[src/rtl/sm3_expnd_if.sv]
// SM3 message-expansion buses: padding-stage word input and per-round expansion output.
// slave = expansion stage side, master = padding stage / compression core side.
interface sm3_expnd_if;
  localparam int unsigned WRD_W = 32;

  logic [WRD_W-1:0] pad_inpt_wrd_i;
  logic             pad_inpt_vld_i;
  logic             pad_inpt_lst_i;
  logic             pad_inpt_rdy_o;
  logic [WRD_W-1:0] expnd_otpt_wj_o;
  logic [WRD_W-1:0] expnd_otpt_wjj_o;
  logic             expnd_otpt_lst_o;
  logic             expnd_otpt_vld_o;

  modport slave (
    input  pad_inpt_wrd_i, pad_inpt_vld_i, pad_inpt_lst_i,
    output pad_inpt_rdy_o, expnd_otpt_wj_o, expnd_otpt_wjj_o,
           expnd_otpt_lst_o, expnd_otpt_vld_o
  );

  modport master (
    output pad_inpt_wrd_i, pad_inpt_vld_i, pad_inpt_lst_i,
    input  pad_inpt_rdy_o, expnd_otpt_wj_o, expnd_otpt_wjj_o,
           expnd_otpt_lst_o, expnd_otpt_vld_o
  );
endinterface

[src/rtl/sm3_expnd_sched.sv]
// SM3 message expansion: loads 16 words, emits Wj / W'j for j=0..63, one round per cycle.
// Optional next-block prefetch shadow buffer: macro SM3_EXPND_PREFETCH_EN (from sm3_cfg.v).
module sm3_expnd_sched (
  input  logic       clk,
  input  logic       rst_n,
  sm3_expnd_if.slave bus
);
  localparam int unsigned WRD_W   = 32;
  localparam int unsigned WRD_NUM = 16;
  localparam int unsigned RND_NUM = 64;
  localparam int unsigned WCNT_W  = $clog2(WRD_NUM);
  localparam int unsigned RCNT_W  = $clog2(RND_NUM);
  localparam int unsigned SCNT_W  = WCNT_W + 1;

  typedef enum logic {LOAD = 1'b0, EXPND = 1'b1} state_e;
  typedef logic [WRD_W-1:0] word_t;

  function automatic word_t rotl(input word_t x, input int unsigned n);
    return (x << n) | (x >> (WRD_W - n));
  endfunction

  function automatic word_t p1(input word_t x);
    return x ^ rotl(x, 15) ^ rotl(x, 23);
  endfunction

  // W(j+16) from the window taps W(j), W(j+3), W(j+7), W(j+10), W(j+13)
  function automatic word_t next_w(input word_t w0, input word_t w3, input word_t w7,
                                   input word_t w10, input word_t w13);
    return p1(w0 ^ w7 ^ rotl(w13, 15)) ^ rotl(w3, 7) ^ w10;
  endfunction

  state_e            state_q, state_d;
  logic [WCNT_W-1:0] wcnt_q, wcnt_d;
  logic [RCNT_W-1:0] rcnt_q, rcnt_d;
  word_t             win_q [WRD_NUM];
  word_t             win_d [WRD_NUM];
  logic              lst_q, lst_d;

  logic              rdy_q, rdy_d;
  logic              vld_q, vld_d;
  logic              lsto_q, lsto_d;
  word_t             wj_q, wj_d;
  word_t             wjj_q, wjj_d;

  logic              xfer;

`ifdef SM3_EXPND_PREFETCH_EN
  word_t             sh_q [WRD_NUM];
  word_t             sh_d [WRD_NUM];
  logic [SCNT_W-1:0] scnt_q, scnt_d;
  logic              shlst_q, shlst_d;
`endif

  assign xfer = bus.pad_inpt_vld_i & rdy_q;

  // State, window and output registers
  always_ff @(posedge clk or negedge rst_n) begin
    if (!rst_n) begin
      state_q <= LOAD;
      wcnt_q  <= '0;
      rcnt_q  <= '0;
      lst_q   <= 1'b0;
      for (int unsigned k = 0; k < WRD_NUM; k++) win_q[k] <= '0;
      rdy_q   <= 1'b1;
      vld_q   <= 1'b0;
      lsto_q  <= 1'b0;
      wj_q    <= '0;
      wjj_q   <= '0;
`ifdef SM3_EXPND_PREFETCH_EN
      for (int unsigned k = 0; k < WRD_NUM; k++) sh_q[k] <= '0;
      scnt_q  <= '0;
      shlst_q <= 1'b0;
`endif
    end else begin
      state_q <= state_d;
      wcnt_q  <= wcnt_d;
      rcnt_q  <= rcnt_d;
      lst_q   <= lst_d;
      win_q   <= win_d;
      rdy_q   <= rdy_d;
      vld_q   <= vld_d;
      lsto_q  <= lsto_d;
      wj_q    <= wj_d;
      wjj_q   <= wjj_d;
`ifdef SM3_EXPND_PREFETCH_EN
      sh_q    <= sh_d;
      scnt_q  <= scnt_d;
      shlst_q <= shlst_d;
`endif
    end
  end

  // Next-state, window update and next output values
  always_comb begin
    state_d = state_q;
    wcnt_d  = wcnt_q;
    rcnt_d  = rcnt_q;
    lst_d   = lst_q;
    win_d   = win_q;
`ifdef SM3_EXPND_PREFETCH_EN
    sh_d    = sh_q;
    scnt_d  = scnt_q;
    shlst_d = shlst_q;
`endif

    case (state_q)
      LOAD: begin
        if (xfer) begin
          win_d[wcnt_q] = bus.pad_inpt_wrd_i;
          wcnt_d        = wcnt_q + WCNT_W'(1);
          if (wcnt_q == WCNT_W'(WRD_NUM - 1)) begin
            lst_d   = bus.pad_inpt_lst_i;
            state_d = EXPND;
            rcnt_d  = '0;
            wcnt_d  = '0;
          end
        end
      end

      EXPND: begin
        for (int unsigned k = 0; k < WRD_NUM - 1; k++) win_d[k] = win_q[k+1];
        win_d[WRD_NUM-1] = next_w(win_q[0], win_q[3], win_q[7], win_q[10], win_q[13]);
        rcnt_d = rcnt_q + RCNT_W'(1);

`ifdef SM3_EXPND_PREFETCH_EN
        if (xfer) begin
          sh_d[scnt_q[WCNT_W-1:0]] = bus.pad_inpt_wrd_i;
          scnt_d                   = scnt_q + SCNT_W'(1);
          if (scnt_q == SCNT_W'(WRD_NUM - 1)) shlst_d = bus.pad_inpt_lst_i;
        end
`endif

        if (rcnt_q == RCNT_W'(RND_NUM - 1)) begin
          state_d = LOAD;
          rcnt_d  = '0;
          wcnt_d  = '0;
`ifdef SM3_EXPND_PREFETCH_EN
          // scnt_d already includes a word accepted on this same cycle
          win_d = sh_d;
          if (scnt_d == SCNT_W'(WRD_NUM)) begin
            state_d = EXPND;
            lst_d   = shlst_d;
          end else begin
            wcnt_d  = scnt_d[WCNT_W-1:0];
          end
          scnt_d  = '0;
          shlst_d = 1'b0;
`endif
        end
      end
    endcase

`ifdef SM3_EXPND_PREFETCH_EN
    rdy_d  = (state_d == LOAD) || (scnt_d < SCNT_W'(WRD_NUM));
`else
    rdy_d  = (state_d == LOAD);
`endif
    vld_d  = (state_d == EXPND);
    wj_d   = vld_d ? win_d[0] : '0;
    wjj_d  = vld_d ? (win_d[0] ^ win_d[4]) : '0;
    lsto_d = vld_d && (rcnt_d == RCNT_W'(RND_NUM - 1)) && lst_d;
  end

  assign bus.pad_inpt_rdy_o   = rdy_q;
  assign bus.expnd_otpt_vld_o = vld_q;
  assign bus.expnd_otpt_wj_o  = wj_q;
  assign bus.expnd_otpt_wjj_o = wjj_q;
  assign bus.expnd_otpt_lst_o = lsto_q;

  a_lst_with_vld: assert property (@(posedge clk) disable iff (!rst_n)
    bus.expnd_otpt_lst_o |-> bus.expnd_otpt_vld_o);

`ifndef SM3_EXPND_PREFETCH_EN
  a_no_rdy_in_expnd: assert property (@(posedge clk) disable iff (!rst_n)
    !(bus.expnd_otpt_vld_o && bus.pad_inpt_rdy_o));
`endif

endmodule

[src/flat_wrapper.sv]
// flat-port wrapper written by rule: the top's interface ports become plain ports
module sm3_expnd_sched_flat 
  (clk, rst_n, bus_pad_inpt_wrd_i, bus_pad_inpt_vld_i, bus_pad_inpt_lst_i, bus_pad_inpt_rdy_o, bus_expnd_otpt_wj_o, bus_expnd_otpt_wjj_o, bus_expnd_otpt_lst_o, bus_expnd_otpt_vld_o);
  sm3_expnd_if bus_i ();
  input  logic clk;
  input  logic rst_n;
  input wire logic [$bits(bus_i.pad_inpt_wrd_i)-1:0] bus_pad_inpt_wrd_i;
  input wire logic [$bits(bus_i.pad_inpt_vld_i)-1:0] bus_pad_inpt_vld_i;
  input wire logic [$bits(bus_i.pad_inpt_lst_i)-1:0] bus_pad_inpt_lst_i;
  output wire logic [$bits(bus_i.pad_inpt_rdy_o)-1:0] bus_pad_inpt_rdy_o;
  output wire logic [$bits(bus_i.expnd_otpt_wj_o)-1:0] bus_expnd_otpt_wj_o;
  output wire logic [$bits(bus_i.expnd_otpt_wjj_o)-1:0] bus_expnd_otpt_wjj_o;
  output wire logic [$bits(bus_i.expnd_otpt_lst_o)-1:0] bus_expnd_otpt_lst_o;
  output wire logic [$bits(bus_i.expnd_otpt_vld_o)-1:0] bus_expnd_otpt_vld_o;
  assign bus_i.pad_inpt_wrd_i = bus_pad_inpt_wrd_i;
  assign bus_i.pad_inpt_vld_i = bus_pad_inpt_vld_i;
  assign bus_i.pad_inpt_lst_i = bus_pad_inpt_lst_i;
  assign bus_pad_inpt_rdy_o = bus_i.pad_inpt_rdy_o;
  assign bus_expnd_otpt_wj_o = bus_i.expnd_otpt_wj_o;
  assign bus_expnd_otpt_wjj_o = bus_i.expnd_otpt_wjj_o;
  assign bus_expnd_otpt_lst_o = bus_i.expnd_otpt_lst_o;
  assign bus_expnd_otpt_vld_o = bus_i.expnd_otpt_vld_o;
  sm3_expnd_sched u_core (.clk(clk), .rst_n(rst_n), .bus(bus_i));
endmodule
[config.mk]
export PLATFORM = ihp-sg13g2
export DESIGN_NAME = sm3_expnd_sched_flat
export DESIGN_NICKNAME = d
export VERILOG_FILES = /design/src/rtl/sm3_expnd_if.sv /design/src/rtl/sm3_expnd_sched.sv /design/src/flat_wrapper.sv
export SDC_FILE = /design/constraint.sdc
export NUM_CORES = 1
export LEC_CHECK = 0
export BUFFER_PORTS_ARGS = -buffer_cell sg13g2_buf_2
export CAP_MARGIN = 40
export CORE_MARGIN = 20
export CORE_UTILIZATION = 40
export CTS_BUF_LIST = sg13g2_buf_4 sg13g2_buf_8
export DETAILED_ROUTE_END_ITERATION = 7
export HOLD_SLACK_MARGIN = 0.05
export MAX_ROUTING_LAYER = Metal4
export SYNTH_ARGS = -nofsm -noshare
export SYNTH_HDL_FRONTEND = slang
export SYNTH_SLANG_ARGS = --single-unit
[constraint.sdc]
create_clock -name clk -period 1.35 [get_ports clk]
set_input_delay 0.0675 -clock clk [delete_from_list [all_inputs] [get_ports clk]]
set_output_delay 0.0675 -clock clk [all_outputs]
set_load 0.05 [all_outputs]
==> results.py <==
metrics = {
    "outcome": {
        "status": "finished, violations left",
        "violations": "max-fanout violations, negative setup slack",
    },
    "sta": {
        "grt_setup_unrepaired": "true",
        "fin_ws_ps": -48.2,
        "tightest_slew_ps": 350,
        "setup_tns_ps": -378,
        "maxSlewViolCount": 0,
        "worst_clock_skew_ps": 11.7,
        "post-route-period-util_pct": 104,
        "setup_viol": 18,
        "hold_viol": 0,
        "max_clock_freq_ghz": 0.715,
        "drv_fanout": 1,
        "fin_hold_ws_ps": 161,
        "relSlewSlack_pct": 86.0,
        "period_needed_ps": 1400,
    },
    "critical_path": {
        "worstSetupStartpoint": "u_core.bus.pad_inpt_rdy_o$_DFF_PN1_",
        "r2r-end": "u_core.bus.expnd_otpt_wjj_o[2]$_DFF_PN0_",
        "worstPathRequired_ps": 1620,
        "cp-endpoint": "u_core.bus.expnd_otpt_wjj_o[2]$_DFF_PN0_",
        "critPathKind": "register to register",
        "crit_fanout": 8,
        "worstReg2RegStart": "u_core.bus.pad_inpt_rdy_o$_DFF_PN1_",
        "r2r_slack_ps": -50,
        "cp_cell_sequence": "nand2b_1 > buf_8 > or3_1 > buf_2 > buf_8 > buf_16 > a221oi_1 > xnor2_1 > nor2_1",
        "rr_worst_depth": 9,
        "cp-end-kind": "register",
        "arrival_ps": 1670,
        "start_kind": "register",
        "crit_path_max_incr_delay_ps": 210,
        "cp_common_cell": "buf_8",
        "crit_slowest_cell": "a221oi_1",
    },
    "floorplan": {
        "initial_core_util_pct": 40.7,
        "dieArea_sq_mm": 0.167,
        "taps": 0,
        "chipWidth_um": 409,
        "die_y_um": 409,
        "core_area_sq_mm": 0.134,
        "ios": 103,
        "rows": 96,
    },
    "cells_and_area": {
        "num_antenna_cells": 0,
        "drive_gt1_share_pct": 17.9,
        "area_delta_synth_final_pct": 18.8,
        "nets": 3614,
    },
    "clock_network": {
        "cts_buffers": 91,
        "clockBufferDepth": 3,
        "cts_tree": "built",
        "clock-sinks": 590,
        "root_buffer": "buf_8",
        "clkTransAtPathRegs_ps": 30,
        "cts_max_level": 4,
        "insertion_delay_ps": 390,
    },
    "placed_design": {
        "gp_congestion": 0.570,
        "pre_cts_slack_ps": -244,
        "dp_hpwl_mm": 98.0,
        "port_buffers": 102,
    },
    "pwr": {
        "seqPwrFrac_pct": 47.3,
        "p_int_mw": 56.7,
        "p_sw_mw": 24.5,
        "power_leakage_nw": 4800,
        "power_density_mw_per_mm2": 1260,
        "p_clk_share_pct": 12.1,
        "p_comb_share_pct": 40.7,
        "ir_drop_v": 0.0230,
        "switching_share_pct": 30.2,
        "p_total_mw": 81.2,
    },
    "routing": {
        "wl_mm": 128,
        "initialDrtViolationCount": 1469,
        "dr_wl_metal3_mm": 58.9,
        "postRouteAntennaNets": 0,
        "wl_metal2_mm": 63.7,
        "wl_metal4_mm": 5.69,
        "drc": 0,
        "viasPerCell": 6.56,
        "via_count": 23516,
        "first_pass_iters": 5,
        "wl_per_cell_um": 35.8,
    },
    "synthesis": {
        "syn_area_sq_mm": 0.0544,
        "ys_ff_latch": 590,
        "syn_nets": 2960,
        "synth.distinct_cells": 32,
        "yosysSeqAreaShare_pct": 53.1,
        "synth_area_per_cell_sq_um": 18.6,
        "ys_warn_count": 1,
        "netlist_instances": 2924,
    },
    "worst_hold_path": {
        "hold_path_startpoint": "bus_pad_inpt_wrd_i[26]",
        "min_path_type": "input port to register",
    },
    "global_route": {
        "antenna_found_initial": 0,
        "grt_use_total_pct": 13.5,
        "grt_pass1_vias": 23949,
        "gr-total-overflow": 0,
        "grt_max_degree": 17,
        "grt_first_pass_wirelength_mm": 188,
    },
    "run": {
        "drv_cap": 0,
    },
}
==> final cells by class <==
type                            instances  area (sq um)
Clock buffer                           97          2290
Clock inverter                          1          7.26
Fill cell                            7515         69100
Inverter                              129           704
Multi-Input combinational cell       1906         22300
Sequential cell                       590         28900
Timing Repair Buffer                  860         10500
==> synthesized netlist by cell type, drive strengths merged <==
library cell  instances  share of area (%)
nor4                 64                1.3
o21ai               264                4.4
a22oi                62                1.2
or2                   3              0.050
mux2                357                 12
nor2                109                1.5
nand2b               35               0.58
nor2b               100                1.7
and4                  3              0.080
and3                  1              0.023
buf                 299                5.4
a21o                  1              0.023
nand4                 4              0.080
nand2               198                2.6
and2                163                2.7
nand3                11               0.18
inv                 129                1.3
nand3b                1              0.023
dfrbpq              590                 53
xor2                 35               0.93
xnor2               194                5.2
or3                   2              0.047
a21oi               225                3.8
nor3                  7               0.12
or4                   3              0.080
a221oi               64                1.7
==> state kept, by name, indices dropped and copies added (netlist names) <==
name / cells
u_core.state_q: 1
u_core.bus.pad_inpt_rdy_o: 1
u_core.bus.expnd_otpt_wjj_o: 32
u_core.win_q: 512
u_core.bus.expnd_otpt_wj_o: 32
u_core.rcnt_q: 6
u_core.lst_q: 1
u_core.bus.expnd_otpt_lst_o: 1
u_core.wcnt_q: 4
==> power groups by stage <==
| stage | Clock [mW] | Sequential (mW) | Combinational, mW |
|---|---|---|---|
| 2_1_floorplan | 0 | 37.5 | 20.8 |
| 3_3_place_gp | 0 | 38.5 | 31.0 |
| 3_5_place_dp | 0 | 38.6 | 31.5 |
| 4_1_cts | 9.80 | 38.4 | 32.1 |
| 5_1_grt | 10.4 | 38.9 | 35.8 |
| 6_report | 9.80 | 38.4 | 33.0 |
==> cell usage in the layout (no fill, tap or decap), drive strengths merged, types with 3 or more instances in the layout <==
master,instances
nor2,109
xnor2,194
xor2,35
nor2b,100
mux2,357
dlygate4sd3,33
or2,3
and4,3
buf,924
nor4,64
a22oi,62
nand3,11
and2,163
or4,3
nand4,4
o21ai,264
nand2b,35
inv,130
a221oi,64
a21oi,225
dfrbpq,590
nand2,198
nor3,7
==> worst max-delay path, delay by kind of cell (launching register included) <==
family	cells	cell delay (ps)
AOI/OAI and AO/OA	1	210
DFF	1	190
and+or+nand+nor	3	360
buffers and inverters	4	360
xor gates and xnor gates	1	170
==> metrics by stage <==
step | area (sq um) | std cells | util (%)
2_1_floorplan | 54400 | 2924 | -
3_3_place_gp | 60400 | 3395 | 45.2
3_5_place_dp | 60500 | 3399 | 45.2
4_1_cts | 63700 | 3545 | 47.6
5_1_grt | 64700 | 3583 | 48.3
6_report | 64700 | 3583 | 48.3
==> routing by layer <==
metal,vias to the layer above,share of wire [%],global-route usage [%]
Metal1,11732,-,-
Metal2,11102,50,23.0
Metal3,682,46,16.5
Metal4,0,4.4,0.444
Metal5,-,0,-
==> kinds of logic (layout without fill, tap and decap cells) <==
family,after synthesis,in the layout,synth area share (%)
AO/OA/AOI/OAI,616,616,11.1
XOR/XNOR,229,229,6.11
buffers and inverters,428,1087,6.70
flip-flops,590,590,53.1
multiplexers,357,357,11.9
AND/OR/NAND/NOR,704,704,11.0
==> worst min path at each step <==
stage	end	slack, ps	cells past startpoint
5_1_grt	u_core.win_q[346]$_DFFE_PN0P_	130	4
3_5_place_dp	u_core.win_q[154]$_DFFE_PN0P_	270	2
2_1_floorplan	u_core.bus.expnd_otpt_lst_o$_DFF_PN0_	160	0
6_report	u_core.win_q[250]$_DFFE_PN0P_	160	4
3_3_place_gp	u_core.win_q[154]$_DFFE_PN0P_	270	2
4_1_cts	u_core.win_q[324]$_DFFE_PN0P_	-80	3
==> repair_timing <==
action / in CTS / in global routing
setup buffers: 17 / 38
pin swaps: 16 / 57
endpoints found under the hold margin: 168 / 4
endpoints found under the setup margin: 161 / 342
hold buffers: 32 / 1
resized for setup: 40 / 107
No activity file was read; power rests on OpenSTA's default activity.
